===== src/rtl/burst_prod.sv =====
// burst_prod: ready/valid burst traffic producer with LFSR-drawn burst lengths and pauses.
// Define PROD_STATS_EN to build the completed-burst counter; otherwise burst_cnt is tied to 0.
module burst_prod #(
    parameter int          DATA_W    = 8,
    parameter int          MIN_BURST = 3,
    parameter int          MAX_BURST = 5,
    parameter int          MIN_PAUSE = 1,
    parameter int          MAX_PAUSE = 4,
    parameter logic [15:0] SEED      = 16'hACE1
) (
    input  logic              clk,
    input  logic              rst,
    input  logic              en,
    input  logic              mode,
    input  logic              rdy,
    output logic              val,
    output logic [DATA_W-1:0] data,
    output logic              last,
    output logic [15:0]       burst_cnt
);
    localparam logic [15:0] SEED_EFF = (SEED == 16'h0) ? 16'h0001 : SEED;
    localparam int BR = MAX_BURST - MIN_BURST + 1;
    localparam int PR = MAX_PAUSE - MIN_PAUSE + 1;

    typedef enum logic [1:0] {IDLE, BURST, PAUSE} state_t;

    state_t            state;
    logic [15:0]       lfsr, lfsr_nx;
    logic [7:0]        len_d, pause_d, beats_left, pcnt;
    logic [DATA_W-1:0] inc;
    logic              mode_q, start, acc;

    assign lfsr_nx = lfsr[0] ? ((lfsr >> 1) ^ 16'hB400) : (lfsr >> 1);
    assign len_d   = 8'(MIN_BURST + int'(lfsr[7:0]) % BR);
    assign pause_d = 8'(MIN_PAUSE + int'(lfsr[15:8]) % PR);
    // a burst may begin from IDLE or on the final pause cycle
    assign start   = en && (state == IDLE || (state == PAUSE && pcnt == 8'd1));
    assign acc     = state == BURST && val && rdy;

    always_ff @(posedge clk or posedge rst) begin
        if (rst) begin
            state      <= IDLE;
            lfsr       <= SEED_EFF;
            val        <= 1'b0;
            data       <= '0;
            last       <= 1'b0;
            beats_left <= '0;
            pcnt       <= '0;
            inc        <= '0;
            mode_q     <= 1'b0;
        end else begin
            lfsr <= lfsr_nx;
            if (acc && mode_q) inc <= inc + 1'b1;
            if (start) begin
                state      <= BURST;
                val        <= 1'b1;
                last       <= len_d == 8'd1;
                beats_left <= len_d;
                mode_q     <= mode;
                data       <= mode ? inc : lfsr[DATA_W-1:0];
            end else if (acc && last) begin
                state <= PAUSE;
                val   <= 1'b0;
                last  <= 1'b0;
                pcnt  <= pause_d;
            end else if (acc) begin
                beats_left <= beats_left - 8'd1;
                last       <= beats_left == 8'd2;
                data       <= mode_q ? inc + 1'b1 : lfsr[DATA_W-1:0];
            end else if (state == PAUSE) begin
                if (pcnt == 8'd1) state <= IDLE;
                else pcnt <= pcnt - 8'd1;
            end
        end
    end

`ifdef PROD_STATS_EN
    always_ff @(posedge clk or posedge rst) begin
        if (rst) burst_cnt <= '0;
        else if (acc && last) burst_cnt <= burst_cnt + 16'd1;
    end
`else
    assign burst_cnt = '0;
`endif

endmodule


===== config.mk =====
export PLATFORM = ihp-sg13g2
export DESIGN_NAME = burst_prod
export DESIGN_NICKNAME = d
export VERILOG_FILES = /design/src/rtl/burst_prod.sv
export SDC_FILE = /design/constraint.sdc
export NUM_CORES = 1
export LEC_CHECK = 0
export BUFFER_PORTS_ARGS = -buffer_cell sg13g2_buf_2
export CAP_MARGIN = 30
export CORE_MARGIN = 20
export CORE_UTILIZATION = 46
export DETAILED_ROUTE_END_ITERATION = 8
export PLACE_DENSITY = 0.69
export SYNTH_ARGS = -nofsm -noshare
export SYNTH_HDL_FRONTEND = slang
export SYNTH_SLANG_ARGS = --single-unit
export TNS_END_PERCENT = 50

===== constraint.sdc =====
create_clock -name clk -period 3.39 [get_ports clk]
set_clock_uncertainty 0.05 [all_clocks]
set_input_delay 0 -clock clk [delete_from_list [all_inputs] [get_ports clk]]
set_output_delay 0 -clock clk [all_outputs]
set_load 0.1 [all_outputs]

# After elaboration in Yosys (flattened, before gate mapping)
# Cells that the tools add are included.
[op_classes]
add_sub_neg = 5
n_eq_ne = 9
bitwise = 2
div = 1
n_reduce_logical = 17
muxes = 23
[op_table]
columns = ["cell", "count"]
rows = [
  ["two-way mux 8 bit", 12],
  ["remainder unit 9 x 3 -> 32 bit (second input constant)", 1],
  ["equality test 8 x 1 -> 1 bit (second input constant)", 2],
  ["two-way mux 16 bit", 1],
  ["subtractor 8 x 1 -> 8 bit (second input constant)", 2],
  ["two-way mux 2 bit", 5],
  ["nonzero test 3 bit", 3],
  ["adder 3 x 8 -> 8 bit (first input constant)", 1],
  ["adder 8 x 1 -> 8 bit (second input constant)", 1],
  ["equality test 8 x 2 -> 1 bit (second input constant)", 1],
  ["logical AND 1 bit", 6],
  ["nonzero test 2 bit", 3],
  ["two-way mux 1 bit", 5],
  ["inequality test 2 x 1 -> 1 bit (second input constant)", 2],
  ["NOT 3 -> 4 bit", 1],
  ["AND reduction 4 bit", 1],
  ["adder 1 x 2 -> 3 bit (first input constant)", 1],
  ["inequality test 3 x 2 -> 1 bit (second input constant)", 1],
  ["AND reduction 3 bit", 1],
  ["equality test 2 x 1 -> 1 bit (second input constant)", 1],
  ["equality test 2 bit (second input constant)", 1],
  ["logical NOT 2 bit", 1],
  ["inequality test 2 bit (second input constant)", 1],
  ["AND reduction 2 bit", 1],
  ["2 further kinds", 2],
]
[word_totals]
regBits = 53
word_cells = 66
input_bits = 5
out_inout_bits = 26

# Logic depth before layout (Yosys ltp)
# Gate-level depths: netlist of the first run.
[logic_depth]
depth_word = 6
ltp_mapped = 8
mapped_depth_nobuf = 7

# Least setup slack after synthesis of the first run
# No wires, ideal clock.
[synth_path]
kind = "flip-flop to flip-flop"
start = "register val"
end = "register beats_left[5]"
setup_ps = 124
path_slack_ps = 1720
synth_period_minus_slack_ps = 1670
path_buffers = 0
arrival_ps = 1497
path_stages_with_launch = 8
t_required_ps = 3216
cell_sequence = "dfrbpq_1 -> nand2_1 -> nor3_1 -> nor2b_1 -> o21ai_1 -> nor3_1 -> xnor2_1 -> nor2_1"
[synth_between]
elab_chain_len = 5
word_cells_on_any_way = 6
classes_between = "1 x eq/ne; 5 x reduce/logical"
[synth_lines]
columns = ["element", "line", "text"]
rows = [
  ["from (decl)", "16", "output logic val,"],
  ["from (signal assigned)", "44", "val <= 1'b0;"],
  ["from (signal assigned)", "56", "val <= 1'b1;"],
  ["from (signal assigned)", "63", "val <= 1'b0;"],
  ["logical AND 1 bit * (2 in series)", "38", "assign acc = state == BURST && val && rdy;"],
  ["logical AND 1 bit", "61", "end else if (acc && last) begin"],
  ["inequality test 2 bit (no line)", "--", ""],
  ["AND reduction 2 bit (no line) *", "--", ""],
  ["to (signal assigned)", "58", "beats_left <= len_d;"],
  ["to (signal assigned)", "67", "beats_left <= beats_left - 8'd1;"],
  ["to (decl)", "29", "logic [7:0] len_d, pause_d, beats_left, pcnt;"],
]
# Every way passes the cells marked *; elsewhere a longest branch is shown, timed or not.
# A chain may end at the register's enable or synchronous reset.

# Final worst setup path of the first run
[layout_path]
start = "register pcnt[3]"
end = "register data[5]"
[layout_between]
elab_chain_len = 6
word_cells_on_any_way = 8
classes_between = "2 x eq/ne; 1 x mux; 5 x reduce/logical"
[layout_lines]
columns = ["element", "line", "text"]
rows = [
  ["from (decl)", "29", ""],
  ["from (signal assigned)", "65", "pcnt <= pause_d;"],
  ["from (signal assigned)", "72", "else pcnt <= pcnt - 8'd1;"],
  ["equality test 8 x 1 -> 1 bit *", "37", "assign start = en && (state == IDLE || (state == PAUSE && pcnt == 8'd1));"],
  ["logical AND 1 bit *", "37", ""],
  ["logical OR 1 bit *", "37", ""],
  ["logical AND 1 bit *", "37", ""],
  ["inequality test 2 bit (no line) / nonzero test 2 bit (equally long branches)", "--", ""],
  ["AND reduction 2 bit (no line)", "--", ""],
  ["to (signal assigned)", "60", "data <= mode ? inc : lfsr[DATA_W-1:0];"],
  ["to (signal assigned)", "69", "data <= mode_q ? inc + 1'b1 : lfsr[DATA_W-1:0];"],
  ["to (decl)", "17", "output logic [DATA_W-1:0] data,"],
]
# Marks and branches as above.

==> results of run 1 <==
==> power by group <==
| group | switching [mW] | total, mW | internal [mW] |
|---|---|---|---|
| sequential | 0 | 0.816 | 0.816 |
| clock | 0.127 | 0.228 | 0.101 |
| combinational | 0.0459 | 0.0508 | 0.00487 |
| total | 0.173 | 1.09 | 0.921 |
==> cells in the final DEF, fill, tap and decap left out, types with 14 or more instances in the layout <==
| cell | count |
|---|---|
| xnor2_1 | 21 |
| nor2_1 | 26 |
| o21ai_1 | 29 |
| nand2_1 | 26 |
| dfrbpq_1 | 53 |
| a21oi_1 | 18 |
| buf_2 | 14 |
| tielo | 16 |
| nand2b_1 | 14 |
| buf_1 | 23 |
| inv_1 | 17 |
==> logic make-up after synthesis <==
logic type | synth area share, %
other | 0.141
AO/OA/AOI/OAI | 11.2
flip-flops | 50.4
multiplexers | 2.47
buffers and inverters | 6.45
XOR/XNOR | 9.30
AND/OR/NAND/NOR | 20.1
==> registers in the layout (all words and copies together) (netlist names) <==
name,flops
val,1
last,1
beats_left,8
inc,8
lfsr,16
data,8
pcnt,8
state,2
mode_q,1
==> final timing paths <==
check                                end  depth (start not counted)  slack [ns]     start
max in group asynchronous        data[0]                          7        2.08       rst
max reg2reg                      data[5]                         10        1.55   pcnt[3]
max                              data[5]                         10        1.55   pcnt[3]
min reg2reg                      lfsr[9]                          1        0.18  lfsr[10]
min                              data[3]                          3        0.02      mode
min in group asynchronous  beats_left[4]                          3        0.36       rst
==> worst min-delay path, stage by stage <==
cell	delay, ns
buf_2	0.10
o21ai_1	0.12
a21oi_1	0.06
==> metal layers <==
layer / vias to the layer above / share of wire (%) / wire length [um] / track usage, %
Metal1: 1128 / - / - / -
Metal2: 975 / 50 / 3810 / 12.1
Metal3: 35 / 48 / 3700 / 8.67
Metal4: 0 / 2.1 / 159 / 0
Metal5: - / 0 / 0 / 0
==> final cells by class <==
class | count | area, um2
Clock buffer | 9 | 131
Clock inverter | 3 | 16.3
Fill cell | 629 | 5310
Inverter | 15 | 83.5
Multi-Input combinational cell | 216 | 2210
Sequential cell | 53 | 2600
Tie cell | 16 | 116
Timing Repair Buffer | 38 | 310
==> metrics by stage <==
step | std cells | util (%) | hold WS [ns]
final | 350 | 50.7 | 0.0216
after global routing | 350 | 50.7 | 0.00729
after CTS | 350 | 50.7 | 0.00143
after detailed placement | 337 | 49.2 | 0.163
after global placement | 337 | 49.2 | 0.163
after floorplan | 329 | - | 0.0932
==> repair_timing <==
| item | in CTS | in global routing |
|---|---|---|
| setup buffers | 0 | 0 |
| hold endpoints to repair | 2 | 0 |
| hold buffers | 1 | 0 |
==> flow_results.org, run 1 <==
** Clock network
- Once the clock tree was built, the resizer swapped 0 gates to a different size.
- Max H-tree Level :: 3
- TritonCTS built the clock tree.
- At the later pin of the worst-skew pair, clock insertion delay measures 0.23 ns.
- Library cell used as clock root buffer :: buf_4
- CTS sink count :: 53
- Clock-pin slew was measured on the worst setup and hold paths at 0.05 ns.
- The clock passes through at most 2 buffers.
- Inserted Clock Buffers :: 9

** GRT
- Largest net degree at the start of global routing :: 9
- Leftover overflow at the end of global routing :: 0
- The number of antenna violations at the first check in global routing came to 0.
- Global routing usage summed across all routing layers :: 5.09%
- The via count of the first global-routing pass is 2140.
- The first global-routing pass estimated 12500 um of wire.

** Placed design
- Pre-CTS setup slack :: between 1.5 and 2 ns
- At the end of routability-driven placement, the weighted congestion stood at approximately 0.50.
- Dpl cell area :: 5300 um2
- Dpl hpwl :: between 5000 and 6000 um
- During placement, the flow inserted port buffers numbering 14.

** STA
- After layout, the minimum clock period comes to approximately 1.8 ns.
- In the finished design, the share of the clock period the worst path needs comes to 54.2%.
- The final count of pins violating max slew was 0.
- Headroom to the max-slew limit :: 82.6%
- For this run, the top clock speed supported by timing is 544 MHz.
- Unrepaired setup endpoints after global routing :: false
- Setup violations remaining at the end of the flow were counted as 0.
- Endpoints failing hold :: 0
- Setup slack closes at 1.55 ns.
- Pins over their fanout limit :: 0
- Slew of the pin with the lowest slew margin :: 0.437 ns
- Setup Total Neg Slack :: 0 ns

** Synth
- Number of distinct library cell variants in the gate-level netlist after synthesis :: 32
- Yosys Warn Count :: 1
- Cells after Synth :: 314
- Synthesis inferred between 50 and 60 register bits.
- Dominant cell type by area after synthesis :: dfrbpq_1
- Summing the sequential cell areas from Yosys gives 50.4% of the chip area.
- Average cell area after synthesis :: 16.4 um2
- Cell Area, Synth :: 5150 um2
- Sorting the synthesized cells by area gives the leading types as dfrbpq_1, xnor2_1, o21ai_1, nand2_1, nor2_1.
- Most used standard cell by instance count after synthesis :: dfrbpq_1
- Most used flip-flop cell after synthesis :: dfrbpq_1
- Counting instances in the post-synthesis netlist gives the leading cell types as dfrbpq_1, o21ai_1, nand2_1, nor2_1, buf_1.
- After synthesis, the largest area contributor takes up roughly half of total cell area.

** Worst hold path
- Worst min-delay path class :: input port to flip-flop

** Routing
- The count of nets left with antenna violations once routing finished came out at 0.
- The detailed router finished its first iteration with 88 violations.
- Average wire per standard cell :: 21.9 um
- After detailed routing, the total wire length is 7670 um.
- Vias :: between 2000 and 2500
- For this run, design rule violations remaining after detail routing come to 0.
- DRT Pass-1 Iters :: 4
- Vias/cell :: around 6.1

** Die
- Number of top-level design ports :: 31
- Tap insertion was completed with 0 tapcells.
- Measured along the x axis, the die boundary spans 146 um.
- The die covers 21300 um2.
- Once the floorplan was initialized, standard cells occupied 47.8% of the core.
- The floorplan step defined a core boundary enclosing 10800 um2.
- The die is 146 um tall.
- Row count :: 27

** Finish
- Final nets :: around 350
- Fraction of final layout cells sized beyond drive strength 1 :: 8.00%
- Area overhead of the layout relative to synthesis :: 6.17%
- Final Instance Area :: 5470 um2
- Diode count :: 0

** Run status
- The flow ran to the end, and the final reports show no timing, DRC or antenna violations.

** Run
- Number of maximum-capacitance violations :: 0

** Power
- Power density over cell area :: 200 nW/um2
- For this design the static power due to leakage is 354 nW.
- Total Power Consumption :: 1.09 mW
- Worst ir drop on vdd :: around 0.0011 V

** Critical path
- STA classifies the critical path endpoint as a flip-flop.
- CP Data Arrival Time :: 1.90 ns
- Start-to-end type of the worst setup path :: flip-flop to flip-flop
- Cell with the biggest individual delay on the critical path :: nand4_1
- The critical path contains buffers and inverters numbering 3 combined.
- In this run the worst path has a maximum fanout of 8.
- In this design, the critical path's most frequently occurring cell is buf_1.
- Stage delay of the slowest cell on the critical path :: roughly 0.25 ns
- Walking the worst path, the cells encountered are nor4_2 > nand4_1 > a21oi_2 > buf_1 > buf_1 > buf_1 > nand2b_1 > nand2_1 > o21ai_1 > mux2_1.
- Gate family responsible for the most delay along the worst path :: simple AND/OR/NAND/NOR gates
- STA classifies the critical path startpoint as a flip-flop.
- Required time reported for the critical path endpoint :: 3.45 ns
No activity file was read; power rests on OpenSTA's default activity.
==> run 2, diff against run 1 <==
==> constraint.sdc (replaced) <==
create_clock -name clk -period 1.7 [get_ports clk]
set_clock_uncertainty 0.05 [all_clocks]
set_input_delay 0 -clock clk [delete_from_list [all_inputs] [get_ports clk]]
set_output_delay 0 -clock clk [all_outputs]
set_load 0.1 [all_outputs]
==> run 2 against run 1 <==
Against the previous run: sequential power rose by 100%; worst hold slack lost 0.0036 ns; clock power up 97%; fmax up 17%; register-to-register slack worse by 1.4 ns; via count rose by 1.1%; critical path depth fell by 2; routed wire length is 4.8% higher.
==> flow_results.org, run 2 (same netlist as run 1, synthesis figures left out) <==
** Run status
- Status :: completed

** GRT
- Global routing usage summed across all routing layers :: 5.32%
- Leftover overflow at the end of global routing :: 0
- The via count of the first global-routing pass came to 2186.
- Number of antenna violations at the first check in global routing :: 0
- First-pass GRT wire length :: 13100 um
- Entering global routing, the biggest net connects 9 pins.

** Placed design
- At the end of routability-driven placement, the weighted congestion stood at 0.506.
- Pre-CTS setup slack :: between 0.1 and 0.15 ns
- Buffers on Ports :: 14
- Dpl hpwl :: 6150 um

** STA
- Achievable frequency :: 634 MHz
- For the pin with the worst max-slew slack, the measured transition is 0.289 ns.
- The number of endpoints with negative hold slack in the final report was 0.
- Fin crit share :: between 90% and 100%
- The final count of pins violating max slew is 0.
- Final min period :: ~1.6 ns
- Headroom to the max-slew limit came out at 88.5%.
- The number of max-fanout violations in the final report came to 0.
- Setup slack on the critical path of the routed design comes to 0.123 ns.
- Unrepaired setup endpoints after global routing :: false
- Setup violations remaining at the end of the flow were counted as 0.
- Setup Total Neg Slack :: 0 ns

** Run
- Number of maximum-capacitance violations :: 0

** Routing
- DRT Pass-1 Iters :: 4
- Aggregate routed wire length :: 8040 um
- Average wire per standard cell :: 22.3 um
- Once detail routing completed, the nets flagged for antenna violations numbered 0.
- In the routed design, unresolved DRC markers number 0.
- Iter 0 DRT Violations :: 93
- Vias :: between 2000 and 2500
- In the routed layout, each cell is associated on average with a via count of 6.01.

** Power
- For this design the static power due to leakage is 353 nW.
- Power spread over the standard cell area amounts to 393 nW/um2.
- Worst ir drop on vdd :: approximately 0.0032 V

** Clock network
- Clock-pin slew of the registers on the worst-case setup and hold paths :: roughly 0.05 ns
- The root buffer cell chosen for the clock tree is buf_4.
- TritonCTS built the clock tree.
- CTS sink count :: 53
- Counting along the longest clock path gives a buffer depth of 2.
- The H-tree was split into 3 levels.
- At the later pin of the worst-skew pair, clock insertion delay measures between 0.2 and 0.25 ns.
- Clock tree synthesis inserted a total of 9 buffers.

** Critical path
- The worst setup path is launched from a flip-flop.
- The cell family contributing the most delay on the critical path is compound AO/OA/AOI/OAI gates.
- Buffers & Inverters on Critical Path :: 1
- Cells traversed along the worst timing path :: nor2b_1 > a221oi_1 > o21ai_1 > a221oi_1 > buf_2 > xor2_1 > a221oi_1 > mux2_1
- Of all nets on the critical path, the largest fanout is 6.
- The worst setup path is captured at a flip-flop.
- Data arrives at the worst endpoint at 1.64 ns.
- The worst register-to-register path ends at beats_left[2].
- RR Startpoint :: lfsr[7]
- The largest single stage delay on the critical path is between 0.2 and 0.3 ns.
- Measured in cells, the most critical reg-to-reg path has a length of 8.
- Required time reported for the critical path endpoint :: between 1.5 and 2 ns
- Internal reg-to-reg setup slack :: 0.12 ns
- By startpoint and endpoint, the worst setup path is classified as flip-flop to flip-flop.
- The cell that appears most often on the critical path is a221oi_1.
- The slowest stage of the critical path belongs to the cell nor2b_1.

** Finish
- Ranked by flip-flop count, first place goes to lfsr.
- From synthesis to final layout, the design area changed by 7.72%.
- The register with the most flip-flops in the layout has 16 of them.
- The filler cells instantiated in the layout total 615.
- Cells with a size suffix above 1 make up 8.61% of the layout.
- Diode count :: 0
- The net count of the finished layout is roughly 360.
- In the layout the commonest cells are dfrbpq_1, buf_1, o21ai_1, nand2_1, nor2_1.
- The library cell used most frequently in the layout, excluding fill and tap cells, is dfrbpq_1.

** Die
- Area of the die :: 21300 um2
- The floorplan has 27 rows.
- Once the floorplan was initialized, standard cells occupied about 48% of the core.
- Number of top-level design ports :: 31
- Core Box Area :: 10800 um2
- Well tap count :: 0
- Die Y-Extent :: 146 um
- The die is 146 um wide.

** Worst hold path
- The min-delay analysis places its worst path in the category input port to async pin.
## run 2: worst max path at each step
| stage | from | to | slack (ns) | cells past startpoint |
|---|---|---|---|---|
| CTS | lfsr[2] | beats_left[2] | 0.09 | 7 |
| global placement | pcnt[3] | beats_left[1] | 0.19 | 7 |
| global route | lfsr[7] | beats_left[2] | 0.01 | 8 |
| floorplan | val | beats_left[5] | 0.03 | 7 |
| detailed placement | lfsr[2] | beats_left[2] | 0.12 | 7 |
| finish | lfsr[7] | beats_left[2] | 0.12 | 8 |
## run 2: layout make-up
| type | instances | area [um2] | area share (%) |
|---|---|---|---|
| Sequential cell | 53 | 2600 | 46.8 |
| Inverter | 15 | 83.5 | 1.50 |
| Timing Repair Buffer | 48 | 386 | 6.97 |
| Clock inverter | 3 | 16.3 | 0.294 |
| Tie cell | 16 | 116 | 2.09 |
| Clock buffer | 9 | 131 | 2.36 |
| Multi-Input combinational cell | 216 | 2220 | 40.0 |
## run 2: stage by stage
step | utilization (%) | power, mW | instances | hold WS (ns) | instance area, um2
after global routing | 51.5 | 2.25 | 360 | 0.0326 | 5550
after CTS | 51.2 | 2.20 | 357 | 0.0337 | 5520
after detailed placement | 49.7 | 1.75 | 344 | 0.170 | 5350
after global placement | 49.7 | 1.75 | 344 | 0.167 | 5350
after floorplan | - | 1.74 | 329 | 0.0932 | 5260
final | 51.5 | 2.18 | 360 | 0.0180 | 5550
## run 2: per-layer routing
layer / track usage, % / vias to the layer above / wire (um)
Metal1: - / 1154 / -
Metal2: 13.4 / 960 / 4080
Metal3: 8.47 / 48 / 3660
Metal4: 0.0433 / 0 / 300
Metal5: 0 / - / 0
## run 2: timing repair
action	in CTS	in global routing
gates resized for setup	0	2
endpoints found under the hold margin	1	0
setup buffers	0	3
hold buffers	1	0
setup endpoints to repair	0	2
## run 2: power breakdown
group | total (mW) | internal [mW] | switching [mW]
clock network | 0.450 | 0.200 | 0.249
registers | 1.63 | 1.63 | 0
logic | 0.103 | 0.0100 | 0.0925
==> run 3, diff against run 2 <==
--- a/config.mk
+++ b/config.mk
@@ -11,6 +11,7 @@
 export CORE_UTILIZATION = 46
 export DETAILED_ROUTE_END_ITERATION = 8
 export PLACE_DENSITY = 0.69
+export REMOVE_ABC_BUFFERS = 1
 export SYNTH_ARGS = -nofsm -noshare
 export SYNTH_HDL_FRONTEND = slang
 export SYNTH_SLANG_ARGS = --single-unit
==> run 3 against run 2 <==
Against the previous run: worst hold slack better by 0.057 ns; clock power up 3%; critical path depth up 1; die area unchanged; register-to-register slack about the same; routed wire length up 2.0%; count of clock-buffer cells in the layout unchanged; non-clock buffer count down 3; cell count down 0.83%; fmax up 0.72%; core utilization up 0.10 points; cell area up 0.20%; largest cell class unchanged.
==> flow_results.org, run 3 (same netlist as run 1, synthesis figures left out) <==
** Power
- Power density over cell area :: about 400 nW/um2
- In this run the static leakage power is 349 nW.
- IR analysis of the VDD net gives a maximum drop of between 0.004 and 0.005 V.
- Total Power Consumption :: ~2.2 mW

** Critical path
- For the worst flop-to-flop path, the logic depth is 9.
- Setup slack on the worst reg-to-reg path comes out at approximately 0.13 ns.
- The worst register-to-register path begins at pcnt[3].
- Of all nets on the critical path, the largest fanout is 7.
- The worst setup path is captured at a flip-flop.
- CP Data Arrival Time :: 1.63 ns
- Start-to-end type of the worst setup path :: flip-flop to flip-flop
- Data on the critical path is required at its endpoint by 1.77 ns.
- Critical register-to-register path endpoint :: data[5]
- Element type at the critical path start :: flip-flop

** STA
- Endpoints failing hold :: 0
- Setup total negative slack on the finished layout was measured at 0 ns.
- Final min period :: 1.57 ns
- Fin crit share :: 92.1%
- The worst path meets setup with 0.134 ns of slack.
- Pins over their fanout limit :: 0
- The final count of pins violating max slew came to 0.
- Setup violations remaining at the end of the flow were counted as 0.
- Hold Slack :: ~0.075 ns
- Unrepaired setup endpoints after global routing :: true
- Slew of the pin with the lowest slew margin :: approximately 0.30 ns
- Headroom to the max-slew limit came out at 88.2%.
- Achievable frequency :: 639 MHz

** Routing
- Remaining antenna violation count :: 0
- The first TritonRoute pass finished after 4 iterations.
- After detailed routing, the average wire length per cell comes to 23.0 um.
- After the first detailed-routing iteration, the DRC count stood at 159.
- Post-route DRC :: 0
- The routed layout has 2127 vias.
- Using the TritonRoute via totals, the vias-per-cell ratio works out to 5.96.
- Aggregate routed wire length :: 8200 um

** Die
- Well tap count :: 0
- Area of the die :: 21300 um2
- Row generation in the floorplan step produced 27 rows.
- In this run the standard cell core region covers 10800 um2.
- For this design the top-level I/O count stands at 31.
- Die Y-Extent :: 146 um
- Initial Utilization :: 47.8%
- The floorplan step set the die width to 146 um.

** Clock network
- Max H-tree Level :: 3
- Clock tree synthesis inserted a total of 9 buffers.
- The tree is rooted in a buf_4.
- CTS sink count :: 53
- Largest buffer count on any clock path :: 2
- The clock reaches the later pin of the worst-skew pair after 0.23 ns.
- Clock-pin slew of the registers on the worst-case setup and hold paths :: 0.05 ns
- TritonCTS clock tree :: built

** Placed design
- Port buffering added 14 buffers.
- Dpl cell area :: 5360 um2
- OpenSTA, run right after detailed placement, puts the worst setup slack at 0.0964 ns.
- Detailed placement finished with a half-perimeter wire length of 6300 um.
- Final weighted congestion in routability-driven placement :: around 0.5

** GRT
- After global routing the overflow that remains totals 0.
- The first global-routing pass estimated about 13000 um of wire.
- The via count of the first global-routing pass is 2176.
- Global routing used 5.46% of the available tracks across all layers.
- The number of antenna violations at the first check in global routing came to 0.
- Entering global routing, the biggest net connects 9 pins.

** Finish
- Fill cells in the final layout number 629.
- Max reg flops :: 16
- Area overhead of the layout relative to synthesis :: 7.93%
- For this run, the post-layout net count is 361.
- The library cell used most frequently in the layout, excluding fill and tap cells, is dfrbpq_1.
- Final Instance Area :: 5560 um2
- Diode count :: 0
- Fraction of final layout cells sized beyond drive strength 1 :: 9.52%
- Most frequent cells in the layout :: dfrbpq_1, o21ai_1, nand2_1, nor2_1, buf_1
- The register with the most flip-flops in the final layout is lfsr.

** Run
- Across the run, the number of max-cap violations was 0.

** Run status
- Status :: completed

** Worst hold path
- The min-delay analysis places its worst path in the category input port to async pin.
[run 3: what timing repair did]
action,CTS,global route
setup endpoints to repair,0,5
setup buffers,0,1
hold endpoints to repair,3,0
gates resized for setup,0,2
hold buffers,2,0
[run 3: critical path, cell delays in order, from the launching register on]
cell,delay [ns]
dfrbpq_1,0.21
nor4_2,0.17
nand4_1,0.22
a21oi_2,0.23
buf_8,0.14
buf_1,0.11
and2_1,0.10
a22oi_1,0.07
o21ai_1,0.05
mux2_1,0.10
[run 3: power breakdown]
part / switching, mW / internal, mW
combinational: 0.0933 / 0.0117
clock: 0.263 / 0.201
sequential: 0 / 1.63
total: 0.356 / 1.84
[run 3: worst max path at each step]
stage / from / to / slack (ns)
global placement: pcnt[3] / data[5] / 0.11
detailed placement: pcnt[3] / data[5] / 0.1
CTS: pcnt[3] / data[5] / 0.08
finish: pcnt[3] / data[5] / 0.13
global route: pcnt[3] / beats_left[0] / -0.002
floorplan: val / beats_left[5] / 0.004
[run 3: metal layers]
| metal | part of all wire (%) | up-vias | track usage, % | wire length (um) |
|---|---|---|---|---|
| Metal5 | 0 | - | 0 | 0 |
| Metal4 | 2.0 | 0 | 0 | 160 |
| Metal3 | 46 | 40 | 9.18 | 3770 |
| Metal2 | 52 | 941 | 13.1 | 4270 |
| Metal1 | - | 1146 | - | - |
[run 3: per-stage QoR]
step                      utilization, %  instances
after CTS                           51.4        356
after global placement              49.6        340
after floorplan                        -        300
final                               51.6        357
after global routing                51.6        357
after detailed placement            49.7        342
[run 3: area by class of cell]
class                           instances  area (um2)  share of cell area [%]
Sequential cell                        53        2600                    46.7
Multi-Input combinational cell        216        2210                    39.8
Timing Repair Buffer                   45         401                    7.22
Clock buffer                            9         131                    2.35
Tie cell                               16         116                    2.09
Inverter                               15        83.5                    1.50
Clock inverter                          3        16.3                   0.294
